[src/rtl/ball_motion_ctrl.sv]
// Frame-paced ball position sequencer: each accepted frame_tick moves the ball one
// pixel per settle/move pair, with collision flags, screen clamping and a goal trap.
module ball_motion_ctrl #(
    parameter int X_START = 40,
    parameter int Y_START = 40,
    parameter int BALL_W  = 10,
    parameter int X_MAX   = 629,
    parameter int Y_MAX   = 469,
    parameter int X_GOAL  = 571,
    parameter int Y_GOAL  = 461
) (
    input  logic        clk,
    input  logic        rst_n,
    input  logic        frame_tick,
    input  logic        dir_right,
    input  logic        dir_left,
    input  logic        dir_up,
    input  logic        dir_down,
    input  logic [3:0]  speed,
    input  logic        restart,
    input  logic        stop_right,
    input  logic        stop_left,
    input  logic        stop_up,
    input  logic        stop_down,
    output logic [10:0] x_ball,
    output logic [10:0] y_ball,
    output logic [4:0]  ball_width,
    output logic        busy,
    output logic        goal,
    output logic        overrun
);
    // state  | meaning
    // IDLE   | waiting for an accepted frame_tick
    // SETTLE | one cycle for collision flags to follow the current position
    // MOVE   | apply one pixel step per axis, decide next sub-step or exit
    // GOAL   | ball frozen in the goal region until restart
    typedef enum logic [1:0] {IDLE, SETTLE, MOVE, GOAL} state_t;

    localparam logic [10:0] X_START_L = 11'(X_START);
    localparam logic [10:0] Y_START_L = 11'(Y_START);
    localparam logic [10:0] X_MAX_L   = 11'(X_MAX);
    localparam logic [10:0] Y_MAX_L   = 11'(Y_MAX);
    localparam logic [10:0] X_GOAL_L  = 11'(X_GOAL);
    localparam logic [10:0] Y_GOAL_L  = 11'(Y_GOAL);

    state_t      state, state_nxt;
    logic        lat_r, lat_l, lat_u, lat_d;
    logic [3:0]  steps;
    logic [10:0] x_nxt, y_nxt;
    logic        can_r, can_l, can_u, can_d;
    logic        accept, goal_hit;

    assign ball_width = 5'(BALL_W);

    always_comb begin
        // opposing requests on one axis cancel each other
        can_r  = lat_r & ~lat_l & ~stop_right & (x_ball < X_MAX_L);
        can_l  = lat_l & ~lat_r & ~stop_left  & (x_ball != 11'd0);
        can_d  = lat_d & ~lat_u & ~stop_down  & (y_ball < Y_MAX_L);
        can_u  = lat_u & ~lat_d & ~stop_up    & (y_ball != 11'd0);

        x_nxt = x_ball;
        if (can_r)      x_nxt = x_ball + 11'd1;
        else if (can_l) x_nxt = x_ball - 11'd1;
        y_nxt = y_ball;
        if (can_d)      y_nxt = y_ball + 11'd1;
        else if (can_u) y_nxt = y_ball - 11'd1;

        goal_hit = (x_nxt >= X_GOAL_L) && (y_nxt >= Y_GOAL_L);
        accept   = (speed != 4'd0) &&
                   ((dir_right ^ dir_left) || (dir_up ^ dir_down));

        state_nxt = state;
        case (state)
            IDLE:   if (frame_tick && accept) state_nxt = SETTLE;
            SETTLE: state_nxt = MOVE;
            MOVE: begin
                if (goal_hit)
                    state_nxt = GOAL;
                else if (steps == 4'd1 || !(can_r | can_l | can_u | can_d))
                    state_nxt = IDLE;
                else
                    state_nxt = SETTLE;
            end
            GOAL:   state_nxt = GOAL;
            default: state_nxt = IDLE;
        endcase
        if (restart) state_nxt = IDLE;
    end

    always_ff @(posedge clk or negedge rst_n) begin
        if (!rst_n) state <= IDLE;
        else        state <= state_nxt;
    end

    always_ff @(posedge clk or negedge rst_n) begin
        if (!rst_n) begin
            x_ball  <= X_START_L;
            y_ball  <= Y_START_L;
            lat_r   <= 1'b0;
            lat_l   <= 1'b0;
            lat_u   <= 1'b0;
            lat_d   <= 1'b0;
            steps   <= 4'd0;
            busy    <= 1'b0;
            goal    <= 1'b0;
            overrun <= 1'b0;
        end else if (restart) begin
            x_ball  <= X_START_L;
            y_ball  <= Y_START_L;
            lat_r   <= 1'b0;
            lat_l   <= 1'b0;
            lat_u   <= 1'b0;
            lat_d   <= 1'b0;
            steps   <= 4'd0;
            busy    <= 1'b0;
            goal    <= 1'b0;
            overrun <= 1'b0;
        end else begin
            overrun <= frame_tick && (state != IDLE);
            busy    <= (state_nxt == SETTLE) || (state_nxt == MOVE);
            goal    <= (state_nxt == GOAL);
            if (state == IDLE && frame_tick) begin
                lat_r <= dir_right;
                lat_l <= dir_left;
                lat_u <= dir_up;
                lat_d <= dir_down;
                steps <= speed;
            end
            if (state == MOVE) begin
                x_ball <= x_nxt;
                y_ball <= y_nxt;
                steps  <= steps - 4'd1;
            end
        end
    end
endmodule

[config.mk]
export PLATFORM = asap7
export DESIGN_NAME = ball_motion_ctrl
export DESIGN_NICKNAME = d
export VERILOG_FILES = /design/src/rtl/ball_motion_ctrl.sv
export SDC_FILE = /design/constraint.sdc
export NUM_CORES = 1
export LEC_CHECK = 0
export BUFFER_PORTS_ARGS = -buffer_cell BUFx2_ASAP7_75t_R
export CORE_MARGIN = 1
export CORE_UTILIZATION = 47
export CORNER = TC
export DETAILED_ROUTE_END_ITERATION = 8
export GPL_ROUTABILITY_DRIVEN = 0
export PLACE_DENSITY = 0.7
export SLEW_MARGIN = 15
export SYNTH_ARGS = -nofsm -noshare
export SYNTH_HDL_FRONTEND = slang
export SYNTH_SLANG_ARGS = --single-unit
[constraint.sdc]
# times in ps, capacitances in fF
create_clock -name clk -period 440 [get_ports clk]
set_input_delay 22 -clock clk [delete_from_list [all_inputs] [get_ports clk]]
set_output_delay 22 -clock clk [all_outputs]
set_load 0.5 [all_outputs]
[asap7_excerpts/config.mk]
# From asap7/config.mk (excerpt)
# The design's config.mk overrides what is set with ?=.
export DONT_USE_CELLS          = *x1p*_ASAP7* *xp*_ASAP7*
export DONT_USE_CELLS          += SDF* ICG*
export IO_PLACER_H             ?= M4
export IO_PLACER_V             ?= M5
export PLACE_DENSITY ?= 0.60
export MIN_ROUTING_LAYER       ?= M2
export MIN_CLK_ROUTING_LAYER   ?= M4
export MAX_ROUTING_LAYER       ?= M7
[asap7_excerpts/tech.lef]
# From asap7/lef/asap7_tech_1x_201209.lef (excerpt)
LAYER M1
  TYPE ROUTING ;
  DIRECTION VERTICAL ;
  PITCH 0.036 ;
  WIDTH 0.018 ;
END M1
LAYER M2
  TYPE ROUTING ;
  DIRECTION HORIZONTAL ;
  WIDTH 0.018 ;
  PITCH 0.045 0.036 ;
END M2
LAYER M3
  TYPE ROUTING ;
  DIRECTION VERTICAL ;
  PITCH 0.036 ;
  WIDTH 0.018 ;
END M3
LAYER M4
  TYPE ROUTING ;
  DIRECTION HORIZONTAL ;
  PITCH 0.048 ;
  WIDTH 0.024 ;
END M4
LAYER M5
  TYPE ROUTING ;
  DIRECTION VERTICAL ;
  PITCH 0.048 ;
  WIDTH 0.024 ;
END M5
LAYER M6
  TYPE ROUTING ;
  DIRECTION HORIZONTAL ;
  PITCH 0.064 ;
  WIDTH 0.032 ;
END M6
LAYER M7
  TYPE ROUTING ;
  DIRECTION VERTICAL ;
  PITCH 0.064 ;
  WIDTH 0.032 ;
  TYPE ROUTING ;
  DIRECTION VERTICAL ;
END M7
# From asap7/lef/asap7sc7p5t_28_R_1x_220121a.lef (excerpt)
SITE asap7sc7p5t
  CLASS CORE ;
  SIZE 0.054 BY 0.270 ;
END asap7sc7p5t
[asap7_excerpts/setRC.tcl]
# From asap7/setRC.tcl (excerpt)
# kohm/um and fF/um, for estimates until the routed wires are extracted.
set_layer_rc -layer M2 -resistance 4.62311E-02 -capacitance 1.84542E-01
set_layer_rc -layer M3 -resistance 3.63251E-02 -capacitance 1.53955E-01
set_layer_rc -layer M4 -resistance 2.03083E-02 -capacitance 1.89434E-01
set_layer_rc -layer M5 -resistance 1.93005E-02 -capacitance 1.71593E-01
set_layer_rc -layer M6 -resistance 1.18619E-02 -capacitance 1.76146E-01
set_layer_rc -layer M7 -resistance 1.25311E-02 -capacitance 1.47030E-01
set_wire_rc -signal -resistance 3.23151E-02 -capacitance 1.73323E-01
set_wire_rc -clock -resistance 5.13971E-02 -capacitance 1.44549E-01
[asap7_excerpts/cells.lib]
/* Parts of the Liberty data used for synthesis and timing (excerpt, values as in the source).
   Cells: for some kinds of gate, the type with the most instances after synthesis of the first run.
   It also covers part of the worst setup path after layout of the first run. Some of that path's
   arcs have their delay table, with only the index points near the path's slews and loads. Where
   several tables fit an arc's edges, the slowest sets its delay; tables that set no delay on this
   path are left out. All files have the units and conditions of the first. Everything else is left
   out. */
/* asap7/lib/NLDM/asap7sc7p5t_AO_RVT_TT_nldm_211120.lib.gz */
library (asap7sc7p5t_AO_RVT_TT_nldm_211120) {
  delay_model : table_lookup;
  capacitive_load_unit (1,ff);
  leakage_power_unit : "1pW";
  time_unit : "1ps";
  voltage_unit : "1V";
  nom_temperature : 25;
  nom_voltage : 0.7;
  operating_conditions (PVT_0P7V_25C) {
    process : 1;
    temperature : 25;
    voltage : 0.7;
  }
  lu_table_template (delay_template_7x7_x1) {
    variable_1 : input_net_transition;
    variable_2 : total_output_net_capacitance;
  }
  cell (AO221x1_ASAP7_75t_R) {
    area : 0.1458;
    pin (Y) {
      direction : output;
      function : "(A1 * A2) + (B1 * B2) + (C)";
      timing () {
        related_pin : "B1";
        timing_sense : positive_unate;
        timing_type : combinational;
        when : "(A1 * !A2 * B2 * !C)";
        cell_rise (delay_template_7x7_x1) {
          index_1 ("10, 20");
          index_2 ("0.72, 1.44");
          values ( \
            "24.4789, 28.224", \
            "27.6661, 31.3968" \
          );
        }
      }
    }
    pin (A1) {
      direction : input;
      capacitance : 0.47191;
    }
    pin (A2) {
      direction : input;
      capacitance : 0.437606;
    }
    pin (B1) {
      direction : input;
      capacitance : 0.517836;
    }
    pin (B2) {
      direction : input;
      capacitance : 0.484954;
    }
    pin (C) {
      direction : input;
      capacitance : 0.481658;
    }
  }
}
/* asap7/lib/NLDM/asap7sc7p5t_INVBUF_RVT_TT_nldm_220122.lib.gz */
library (asap7sc7p5t_INVBUF_RVT_TT_nldm_211120) {
  cell (INVx1_ASAP7_75t_R) {
    area : 0.04374;
    leakage_power () {
      value : 51.1588;
    }
    pin (Y) {
      direction : output;
      function : "!A";
    }
    pin (A) {
      direction : input;
      capacitance : 0.619928;
    }
  }
}
/* asap7/lib/NLDM/asap7sc7p5t_OA_RVT_TT_nldm_211120.lib.gz */
library (asap7sc7p5t_OA_RVT_TT_nldm_211120) {
  lu_table_template (delay_template_7x7_x1) {
    variable_1 : input_net_transition;
    variable_2 : total_output_net_capacitance;
  }
  cell (OA21x2_ASAP7_75t_R) {
    area : 0.10206;
    pin (Y) {
      direction : output;
      function : "(A1 * B) + (A2 * B)";
      timing () {
        related_pin : "A1";
        timing_sense : positive_unate;
        timing_type : combinational;
        cell_rise (delay_template_7x7_x1) {
          index_1 ("20, 40, 80");
          index_2 ("1.44, 2.88, 5.76");
          values ( \
            "25.8528, 29.4723, 35.859", \
            "31.4207, 35.1185, 41.488", \
            "39.0918, 42.889, 49.3248" \
          );
        }
      }
    }
    pin (A1) {
      direction : input;
      capacitance : 0.554684;
    }
    pin (A2) {
      direction : input;
      capacitance : 0.584891;
    }
    pin (B) {
      direction : input;
      capacitance : 0.572654;
    }
  }
}
/* asap7/lib/NLDM/asap7sc7p5t_SEQ_RVT_TT_nldm_220123.lib */
library (asap7sc7p5t_SEQ_RVT_TT_nldm_220123) {
  lu_table_template (delay_template_7x7) {
    variable_1 : input_net_transition;
    variable_2 : total_output_net_capacitance;
  }
  cell (DFFASRHQNx1_ASAP7_75t_R) {
    area : 0.37908;
    leakage_power () {
      value : 288.555;
    }
    pin (QN) {
      direction : output;
      function : "IQN";
      timing () {
        related_pin : "CLK";
        timing_sense : non_unate;
        timing_type : rising_edge;
        cell_rise (delay_template_7x7) {
          index_1 ("20, 40");
          index_2 ("5.76, 11.52, 23.04");
          values ( \
            "84.197, 108.496, 154.343", \
            "89.7751, 114.05, 160.054" \
          );
        }
      }
    }
    pin (CLK) {
      direction : input;
      capacitance : 0.462899;
    }
    pin (D) {
      direction : input;
      capacitance : 0.561679;
    }
    pin (RESETN) {
      direction : input;
      capacitance : 0.73979;
    }
    pin (SETN) {
      direction : input;
      capacitance : 1.07945;
    }
    ff (IQN,IQNN) {
      clear : "!SETN";
      clocked_on : "CLK";
      next_state : "!D";
      preset : "!RESETN";
    }
  }
}
/* asap7/lib/NLDM/asap7sc7p5t_SIMPLE_RVT_TT_nldm_211120.lib.gz */
library (asap7sc7p5t_SIMPLE_RVT_TT_nldm_211120) {
  lu_table_template (delay_template_7x7_x1) {
    variable_1 : input_net_transition;
    variable_2 : total_output_net_capacitance;
  }
  cell (AND3x2_ASAP7_75t_R) {
    area : 0.10206;
    pin (Y) {
      direction : output;
      function : "(A * B * C)";
      timing () {
        related_pin : "A";
        timing_sense : positive_unate;
        timing_type : combinational;
        cell_rise (delay_template_7x7_x1) {
          index_1 ("40, 80");
          index_2 ("1.44, 2.88, 5.76, 11.52");
          values ( \
            "36.7671, 40.9843, 48.0089, 60.3513", \
            "45.1883, 49.5315, 56.6829, 69.2757" \
          );
        }
      }
    }
    pin (A) {
      direction : input;
      capacitance : 0.590458;
    }
    pin (B) {
      direction : input;
      capacitance : 0.550805;
    }
    pin (C) {
      direction : input;
      capacitance : 0.584114;
    }
  }
  cell (AND5x1_ASAP7_75t_R) {
    area : 0.11664;
    pin (Y) {
      direction : output;
      function : "(A * B * C * D * E)";
      timing () {
        related_pin : "D";
        timing_sense : positive_unate;
        timing_type : combinational;
        cell_rise (delay_template_7x7_x1) {
          index_1 ("5, 10, 20");
          index_2 ("5.76, 11.52");
          values ( \
            "60.1439, 83.6733", \
            "61.2407, 84.7712", \
            "63.0427, 86.5839" \
          );
        }
      }
    }
    pin (A) {
      direction : input;
      capacitance : 0.515454;
    }
    pin (B) {
      direction : input;
      capacitance : 0.467662;
    }
    pin (C) {
      direction : input;
      capacitance : 0.466734;
    }
    pin (D) {
      direction : input;
      capacitance : 0.468173;
    }
    pin (E) {
      direction : input;
      capacitance : 0.505024;
    }
  }
  cell (NAND2x1_ASAP7_75t_R) {
    area : 0.08748;
    leakage_power () {
      value : 91.2355;
    }
    pin (Y) {
      direction : output;
      function : "(!A) + (!B)";
    }
    pin (A) {
      direction : input;
      capacitance : 0.990183;
    }
    pin (B) {
      direction : input;
      capacitance : 0.990331;
    }
  }
  cell (OR3x1_ASAP7_75t_R) {
    area : 0.08748;
    leakage_power () {
      value : 98.7865;
    }
    pin (Y) {
      direction : output;
      function : "(A) + (B) + (C)";
    }
    pin (A) {
      direction : input;
      capacitance : 0.591509;
    }
    pin (B) {
      direction : input;
      capacitance : 0.553062;
    }
    pin (C) {
      direction : input;
      capacitance : 0.553348;
    }
  }
  cell (OR4x1_ASAP7_75t_R) {
    area : 0.10206;
    pin (Y) {
      direction : output;
      function : "(A) + (B) + (C) + (D)";
      timing () {
        related_pin : "D";
        timing_sense : positive_unate;
        timing_type : combinational;
        cell_rise (delay_template_7x7_x1) {
          index_1 ("20, 40");
          index_2 ("0.72, 1.44");
          values ( \
            "19.8108, 22.9483", \
            "24.6155, 27.7751" \
          );
        }
      }
    }
    pin (A) {
      direction : input;
      capacitance : 0.596175;
    }
    pin (B) {
      direction : input;
      capacitance : 0.551855;
    }
    pin (C) {
      direction : input;
      capacitance : 0.547777;
    }
    pin (D) {
      direction : input;
      capacitance : 0.567232;
    }
  }
}
# The excerpt's cells in the synthesized netlist of the first run

Instances and area:

| cell                          | count | area of all instances (sq um) |
|---|---|---|
| INVx1                         | 39    | 1.706 |
| DFFASRHQNx1                   | 35    | 13.268 |
| OR3x1                         | 26    | 2.274 |
| NAND2x1                       | 24    | 2.100 |
| OA21x2                        | 20    | 2.041 |
| OR4x1                         | 15    | 1.531 |
| AND5x1                        | 10    | 1.166 |
| AO221x1                       | 5     | 0.729 |
| AND3x2                        | 2     | 0.204 |
| types not in the excerpt (33) | 198   | 21.476 |
| all cells                     | 374   | 46.496 |

# Worst setup path after layout of the first run, arc by arc

With extracted wires. A load is pins plus wire; the timer also models wire resistance, so a delay can differ from the table's value at that load.

Path type: reg2reg
Launch clock arrival: 54.6 ps

Arcs:

| cell        | arc       | transitions  | wire delay to the input (ps) | input transition (ps) | fanout | load (fF) | arc delay (ps) | arrival at the output (ps) |
|---|---|---|---|---|---|---|---|---|
| DFFASRHQNx1 | CLK -> QN | rise -> rise | 0.0                          | 36.8                  | 9      | 7.05      | 94.1           | 148.6 |
| AND3x2      | A -> Y    | rise -> rise | 0.8                          | 76.3                  | 7      | 5.11      | 54.1           | 203.5 |
| AND4x2      | A -> Y    | rise -> rise | 0.4                          | 32.4                  | 5      | 4.54      | 49.0           | 253.0 |
| OA21x2      | A1 -> Y   | rise -> rise | 0.3                          | 31.6                  | 1      | 1.06      | 28.1           | 281.4 |
| AO221x1     | B1 -> Y   | rise -> rise | 0.2                          | 11.1                  | 1      | 0.62      | 24.3           | 305.9 |
| AND5x1      | D -> Y    | rise -> rise | 0.0                          | 12.7                  | 1      | 0.81      | 41.5           | 347.4 |
| AND5x1      | D -> Y    | rise -> rise | 0.1                          | 17.1                  | 4      | 2.50      | 49.2           | 396.7 |
| OR4x1       | D -> Y    | rise -> rise | 0.2                          | 31.6                  | 1      | 0.54      | 21.8           | 418.7 |
| OA211x2     | B -> Y    | rise -> rise | 0.1                          | 8.9                   | 1      | 0.72      | 25.8           | 444.6 |

Data arrival time: 444.6 ps
Required time: 476.1 ps
Slack: 31.5 ps

==> results.toml, run 1 <==
[status]
run_status = "completed"

[sta]
postLayoutSetupSlackWorst_ps = 31.5
slew_violations = 0
worst_margin_pin_slew_ps = 178
period_share_pct = 92.8
final.setup_skew_ps = 6.75
hold_viol_final = 0
setup_viol = 0
fin_setup_tns_ps = 0
rsz0062_at_grt = "false"
clock.fmax_mhz = 2450
timing.final.crit_period_ps = 409
timing.max_slew.rel_slack_pct = 44.2

[critical_path]
cp_num_buf_inv = 0
critical-path-top-delay-family = "simple AND/OR/NAND/NOR gates"
path_cells = "AND3x2 -> AND4x2 -> OA21x2 -> AO221x1 -> AND5x1 -> AND5x1 -> OR4x1 -> OA211x2"
cp.required_ps = 476
reg2reg_slack_ps = 31
worst_path_fanout_max = 9
arrival_ps = 445
slowest_stage = "DFFASRHQNx1"
cp-start-kind = "flip-flop"
critPathKind = "reg -> reg"
cpMostUsedCell = "AND5x1"
critical-path-max-stage-delay_ps = 94
setup.worst_path.end_class = "flip-flop"

[floorplan]
floorplan.die_area_um2 = 143
num_rows = 36
design.portCount = 46
design.core.area_um2 = 96.1
floorplan.initialDensity_pct = 48.4
height_of_the_chip_um = 11.9
die_x_um = 11.9

[logic_synthesis]
ys_async_rst_share_pct = 100
compound_gate_portion_of_the_synthesized_area_pct = 24.3
netlist.top_cell.by_area = "DFFASRHQNx1"
synthesized_instance_count = 374
yosysTopAreaCellShare_pct = 28.5
syn-mean-instance-area_um2 = 0.124
yosys.area_share.simple_pct = 33.3
mappedNetlistArea_um2 = 46.5
synth-seq-cells = 35
synthDistinctLibCells = 42
synth_top_cells_by_area = "DFFASRHQNx1 (29%), OA211x2 (5.5%), OR3x1 (4.9%), NAND2x1 (4.5%), OA21x2 (4.4%)"
total_of_warnings_raised_by_yosys = 1
seq_area_frac_synth_pct = 28.5
synth-adder-area-share_pct = 0
synth-main-ff-cell = "DFFASRHQNx1"
synth_xor_area_share_pct = 3.86
synth_comb_area_leader = "simple AND/OR/NAND/NOR gates"

[power_and_ir_drop]
vdd_drop_max_uv = 1310
power_per_cell_area_nw_per_um2 = 3000
leakage_nw = 45.8

[grt]
grt_overflow_total = 0
grt_use_total_pct = 9.44
maximum_number_of_pins_on_one_net_before_global_route_repair = 36
grt_first_pass_wirelength_mm = 1.73
number_of_global_route_vias_before_repair = 3521

[drt]
vias_after_detailed_routing = 3951
wl_m3_um = 524
drt-vias-per-instance = 7.60
1st_pass_router_iterations = 4
route.detailed.drc = 0
antenna_left = 0
first_iter_violations = 135
route.detailed.wl_per_inst_um = 2.09
wl_m2_um = 393
sum_of_m4_wire_segment_lengths_after_detailed_routing_um = 138
finalWirelength_mm = 1.09

[cts]
cts.root.buffer_cell = "BUFx2"
cts-root-to-sink-buffers = 2
clkLatencyLatePin_ps = 55
tritoncts.num_buffers = 5
htree_num_levels = 2
ctsResizeCount = 0
clkSlewWorstSetupHoldPaths_ps = 38
clock-sinks = 35
tritoncts = "built"
cts-hold-fix-buffers = 6
post-cts-setup-buffers = 0

[finish]
seqCellArea_um2 = 13.3
num-fill-cells = 545
final_layout_size_suffix_gt1_share_pct = 34.6
number_of_nets_at_the_end_of_the_flow = 463
antennaDiodeCount = 0
multiInputGateArea_um2 = 28.6
areaGrowthSynthToFinish_pct = 13.2

[placed_design]
pre_cts_ws_ps = 41.1
detailedPlacementHpwl_um = 812
buffer_ports.inserted = 40

[job]
max_cap_violations = 0

[min_path]
type_of_the_most_critical_hold_path = "in -> reg"
==> power breakdown <==
| part | internal (mW) | leakage [nW] | switching [mW] |
|---|---|---|---|
| Combinational | 0.0142 | 39.5 | 0.0181 |
| Sequential | 0.0593 | 5.32 | 0.00210 |
| Clock | 0.0296 | 0.964 | 0.0343 |
==> cell usage after synthesis, types with 10 or more instances <==
master / instances
AND5x1: 10
NAND2x1: 24
AND3x1: 18
BUFx2: 14
OR2x2: 10
OA21x2: 20
OR4x1: 15
INVx1: 39
OR3x1: 26
NOR2x1: 15
AO21x1: 22
OA211x2: 22
AND2x2: 16
AND4x1: 13
DFFASRHQNx1: 35
==> layer usage <==
layer	up-vias	share of wire, %	track usage, %
M1	1464	-	-
M2	2141	36	23.4
M3	310	48	18.8
M4	36	13	1.93
M5	0	2.8	1.91
M6	0	0	0
M7	-	0	0
==> flip-flops by register name, summed over array words and instances, names as in the netlist, 2 cells and up <==
signal / cells
state: 2
steps: 4
x_ball: 11
y_ball: 11
==> worst reg2reg max path: stages, from the launching register on <==
cell	delay [ps]
DFFASRHQNx1	94
AND3x2	55
AND4x2	49
OA21x2	28
AO221x1	25
AND5x1	42
AND5x1	49
OR4x1	22
OA211x2	26
==> placed cells by master (no fill, tap or decap), types with 3 or more instances in the layout <==
master and instances:
NOR2x1 15, NAND2x1 24, AND3x1 18, AO32x1 7, AO221x1 5, DFFASRHQNx1 35
TIEHIx1 37, AND2x2 16, AND4x1 13, OA21x2 20, BUFx3 9, TIELOx1 3
BUFx2 53, NOR3x1 4, OA211x2 22, AOI211x1 3, OA31x2 3, OR3x1 26
NAND3x1 3, OR5x1 4, INVx1 39, OR4x1 15, AO21x1 22, XNOR2x2 7
AOI21x1 5, AND5x1 10, OR2x2 10
==> through the flow <==
| stage | power, mW | util [%] | std cells | hold slack [ps] | instance area, um^2 |
|---|---|---|---|---|---|
| after floorplan | 0.0870 | - | 412 | -4.67 | 48.2 |
| after global placement | 0.0942 | 53.3 | 504 | 53.8 | 51.2 |
| after detailed placement | 0.0944 | 53.3 | 504 | 54.4 | 51.2 |
| after CTS | 0.158 | 54.6 | 518 | 0.830 | 52.5 |
| after global routing | 0.163 | 54.8 | 520 | 0.805 | 52.6 |
| final | 0.158 | 54.8 | 520 | 3.05 | 52.6 |
==> worst paths after layout <==
check	start	end	depth (start not counted)
max	x_ball[5]	state[1]	8
max reg2reg	x_ball[5]	state[1]	8
max in group asynchronous	rst_n	x_ball[3]	2
min reg2reg	steps[2]	steps[2]	2
min	speed[3]	steps[3]	3
min in group asynchronous	rst_n	x_ball[6]	2
==> logic make-up (layout without fill, tap and decap cells) <==
group                  Yosys count  after routing
AO/OA/AOI/OAI                   95             95
XOR/XNOR                        11             11
buffers and inverters           70            106
flip-flops                      35             35
other                            2             40
AND/OR/NAND/NOR                161            161
==> area by class of cell <==
cell class                      instances  area share [%]
Timing Repair Buffer                   57            8.15
Clock inverter                          1           0.139
Tie cell                               40            3.33
Inverter                               41            3.49
Tap cell                               72            3.99
Multi-Input combinational cell        267            54.3
Clock buffer                            7            1.41
Sequential cell                        35            25.2
Note: power is estimated with default switching activity, not from simulation.
==> run 2: changes to the inputs <==
- CAP_MARGIN: not set -> 20
- CTS_CLUSTER_SIZE: not set -> 14
- RECOVER_POWER: not set -> 50
==> results.toml, run 2 (synthesized netlist as in run 1, its figures left out) <==
[sta]
hold_viol_final = 0
slew_violations = 0
clock.fmax_mhz = 2450
fin_setup_tns_ps = 0
rsz0062_at_grt = "false"
timing.max_slew.rel_slack_pct = 44.2
worst_margin_pin_slew_ps = 178
period_share_pct = 92.8
final.setup_skew_ps = 6.75
setup_viol = 0
postLayoutSetupSlackWorst_ps = 31.5
timing.final.crit_period_ps = 409

[floorplan]
die_x_um = 11.9
height_of_the_chip_um = 11.9
floorplan.die_area_um2 = 143
num_rows = 36
design.core.area_um2 = 96.1
floorplan.initialDensity_pct = 48.4
design.portCount = 46

[finish]
num-fill-cells = 546
final_layout_size_suffix_gt1_share_pct = 34.6
multiInputGateArea_um2 = 28.6
largest_registers = "x_ball x11, y_ball x11, steps x4"
areaGrowthSynthToFinish_pct = 13.1
number_of_nets_at_the_end_of_the_flow = 463
finish.instance_area_um2 = 52.6
seqCellArea_um2 = 13.3
layout.cells.most_common = "BUFx2"
antennaDiodeCount = 0
commonest_cells_after_routing_fill_and_taps_aside = "BUFx2 (54), INVx1 (39), TIEHIx1 (37), DFFASRHQNx1 (35), OR3x1 (26)"

[drt]
antenna_left = 0
route.detailed.wl_per_inst_um = 2.09
wl_m3_um = 524
sum_of_m4_wire_segment_lengths_after_detailed_routing_um = 138
drt-vias-per-instance = 7.60
first_iter_violations = 135
finalWirelength_mm = 1.09
1st_pass_router_iterations = 4
route.detailed.drc = 0
vias_after_detailed_routing = 3951
wl_m2_um = 393

[critical_path]
arrival_ps = 445
cp-start-kind = "flip-flop"
critPathKind = "reg -> reg"
worst_path_fanout_max = 9
setup.worst_path.end_class = "flip-flop"
cp.required_ps = 476

[power_and_ir_drop]
power_per_cell_area_nw_per_um2 = 3000
leakage_nw = 45.7
vdd_drop_max_uv = 1310

[cts]
tritoncts = "built"
cts-root-to-sink-buffers = 2
clkSlewWorstSetupHoldPaths_ps = 38
clkLatencyLatePin_ps = 55
clock-sinks = 35
htree_num_levels = 2
post-cts-setup-buffers = 0
cts.root.buffer_cell = "BUFx2"
tritoncts.num_buffers = 5

[placed_design]
buffer_ports.inserted = 40
detailedPlacementHpwl_um = 812
pre_cts_ws_ps = 41.1
place_area_um2 = 51.2

[grt]
grt_overflow_total = 0
number_of_global_route_vias_before_repair = 3521
maximum_number_of_pins_on_one_net_before_global_route_repair = 36
grt_first_pass_wirelength_mm = 1.73
grt_use_total_pct = 9.44

[min_path]
type_of_the_most_critical_hold_path = "in -> reg"

[status]
run_status = "completed"

[job]
max_cap_violations = 0
[run 2: changes by cell type in the layout (fill, tap and decap cells not counted)]
cell and change:
BUFx3 -1, BUFx2 +1
[run 2: layout make-up]
class / count / share of cell area [%]
Clock buffer: 7 / 1.41
Clock inverter: 1 / 0.139
Inverter: 41 / 3.49
Multi-Input combinational cell: 267 / 54.3
Sequential cell: 35 / 25.2
Tap cell: 72 / 3.99
Tie cell: 40 / 3.33
Timing Repair Buffer: 57 / 8.12
[run 2: timing repair]
action                    in CTS  in global routing
hold endpoints to repair      40                  2
resized for setup              0                  0
hold buffers                   6                  2
[run 2: where the power goes]
group,switching (mW),leakage [nW],internal [mW]
clock network,0.0343,0.964,0.0296
logic,0.0181,39.4,0.0142
registers,0.00210,5.32,0.0593
total,0.0544,45.7,0.103
[run 2: per-stage QoR]
step	hold slack, ps	util (%)	std cells	total power, mW
final	3.05	54.8	520	0.158
after global placement	53.8	53.3	504	0.0942
after detailed placement	54.4	53.3	504	0.0944
after CTS	0.830	54.6	518	0.158
after floorplan	-4.67	-	412	0.0870
after global routing	0.805	54.8	520	0.163
[run 2: metal layers]
metal / up-vias / share of wire (%) / track usage, %
M7: - / 0 / 0
M6: 0 / 0 / 0
M5: 0 / 2.8 / 1.91
M4: 36 / 13 / 1.93
M3: 310 / 48 / 18.8
M2: 2141 / 36 / 23.4
M1: 1464 / - / -
[run 2: final timing paths]
check	from	endpoint	slack, ps	cells past startpoint
worst min register to register	steps[2]	steps[2]	81	2
worst max-delay path	x_ball[5]	state[1]	31	8
min in group asynchronous	rst_n	x_ball[6]	6	2
max in group asynchronous	rst_n	x_ball[3]	354	2
worst max register to register	x_ball[5]	state[1]	31	8
worst min-delay path	speed[3]	steps[3]	3	3
[run 2: critical path, cell delays in order (launching register included)]
cell	delay (ps)
DFFASRHQNx1	94
AND3x2	54
AND4x2	49
OA21x2	28
AO221x1	24
AND5x1	41
AND5x1	49
OR4x1	22
OA211x2	26
==> run 3: changes to the inputs <==
- CORE_UTILIZATION: 47 -> 59
- PLACE_DENSITY: 0.7 -> 0.83
==> results.toml, run 3 (synthesized netlist as in run 1, its figures left out) <==
[critical_path]
critPathKind = "reg -> reg"
path_cells = "AND2x2 -> OR5x1 -> AND3x2 -> AO221x1 -> AND5x1 -> AND5x1 -> OR4x1 -> OA211x2"
cpMostUsedCell = "AND5x1"
cp_num_buf_inv = 0
arrival_ps = 445
setup.worst_path.end_class = "flip-flop"
slowest_stage = "DFFASRHQNx1"
critical-path-top-delay-family = "simple AND/OR/NAND/NOR gates"
worst_path_fanout_max = 9
cp.required_ps = 479
cp-start-kind = "flip-flop"
critical-path-max-stage-delay_ps = 96

[drt]
antenna_left = 0
vias_after_detailed_routing = 4012
first_iter_violations = 142
1st_pass_router_iterations = 4
finalWirelength_mm = 1.07
route.detailed.wl_per_inst_um = 2.09
drt-vias-per-instance = 7.85
route.detailed.drc = 0

[finish]
layout.cells.most_common = "BUFx2"
largest_registers = "x_ball x11, y_ball x11, steps x4"
number_of_nets_at_the_end_of_the_flow = 462
num-fill-cells = 439
antennaDiodeCount = 0
seqCellArea_um2 = 13.3
final_layout_size_suffix_gt1_share_pct = 34.5
commonest_cells_after_routing_fill_and_taps_aside = "BUFx2 (53), INVx1 (39), TIEHIx1 (37), DFFASRHQNx1 (35), OR3x1 (26)"
post_route_non_filler_standard_cell_count = 511
areaGrowthSynthToFinish_pct = 12.5
multiInputGateArea_um2 = 28.6

[sta]
hold_viol_final = 0
worst_margin_pin_slew_ps = 180
final.setup_skew_ps = 6.75
period_share_pct = 92.4
setup_viol = 0
slew_violations = 0
timing.final.crit_period_ps = 407
clock.fmax_mhz = 2460
rsz0062_at_grt = "false"
timing.max_slew.rel_slack_pct = 43.8
fin_setup_tns_ps = 0

[power_and_ir_drop]
power_per_cell_area_nw_per_um2 = 3010
vdd_drop_max_uv = 1190
leakage_nw = 45.7

[cts]
clkLatencyLatePin_ps = 54
tritoncts = "built"
cts-root-to-sink-buffers = 2
cts.root.buffer_cell = "BUFx2"
cts-hold-fix-buffers = 6
htree_num_levels = 2
post-cts-setup-buffers = 0
ctsResizeCount = 0
clkSlewWorstSetupHoldPaths_ps = 38
tritoncts.num_buffers = 5
clock-sinks = 35

[job]
max_cap_violations = 0

[floorplan]
die_x_um = 10.9
floorplan.die_area_um2 = 118
num_rows = 32
floorplan.initialDensity_pct = 61.1
design.portCount = 46
height_of_the_chip_um = 10.9
design.core.area_um2 = 76.0

[placed_design]
buffer_ports.inserted = 40
dp.cells = 496
detailedPlacementHpwl_um = 799

[grt]
grt_use_total_pct = 10.9
grt_first_pass_wirelength_mm = 1.72
number_of_global_route_vias_before_repair = 3606
grt_overflow_total = 0
maximum_number_of_pins_on_one_net_before_global_route_repair = 36

[min_path]
type_of_the_most_critical_hold_path = "in -> reg"

[status]
run_status = "completed"
==> run 3: cell count changes in the layout (fill, tap and decap cells not counted), sizes merged <==
cell,delta
BUF,-1
==> run 3: path summary, 6_finish.rpt <==
path	cells after the start	to	startpoint	slack [ps]
max	8	state[0]	x_ball[1]	33
min	3	steps[2]	speed[2]	4
max reg2reg	8	state[0]	x_ball[1]	33
min reg2reg	2	steps[2]	steps[2]	83
max in group asynchronous	2	x_ball[3]	rst_n	357
min in group asynchronous	2	x_ball[7]	rst_n	5
==> run 3: through the flow <==
stage	util (%)	setup WS (ps)	power, mW	hold WS (ps)	instance area (um^2)
2_1_floorplan	-	77.0	0.0870	-4.67	48.2
6_report	68.8	33.5	0.157	4.15	52.3
5_1_grt	68.8	28.9	0.161	2.19	52.3
4_1_cts	68.7	39.4	0.157	0.203	52.2
3_5_place_dp	67.0	45.4	0.0944	54.1	51.0
3_3_place_gp	67.0	49.9	0.0940	52.7	51.0
==> run 3: worst reg2reg max path, stage delays in order, from the launching register on <==
cell         delay (ps)
DFFASRHQNx1          96
AND2x2               38
OR5x1                35
AND3x2               44
AO221x1              37
AND5x1               43
AND5x1               50
OR4x1                22
OA211x2              26
==> run 3: power breakdown <==
part           internal [mW]  switching, mW  total [mW]
combinational         0.0141         0.0181      0.0322
clock                 0.0296         0.0340      0.0636
sequential            0.0594        0.00217      0.0615
==> run 3: per-layer routing <==
layer	wire length [um]	vias up	GRT usage (%)
M7	0	-	0
M6	0	0	0
M5	23	0	2.22
M4	164	39	3.01
M3	525	371	21.9
M2	353	2140	25.6
M1	-	1462	-
==> run 3: layout make-up <==
class                      instances  share of cell area, %
tie                               40                   3.35
clock inverter                     1                  0.139
timing repair buffer              56                   8.03
inverter                          41                   3.51
tap                               64                   3.57
clock buffer                       7                   1.42
multi-input combinational        267                   54.6
sequential                        35                   25.4
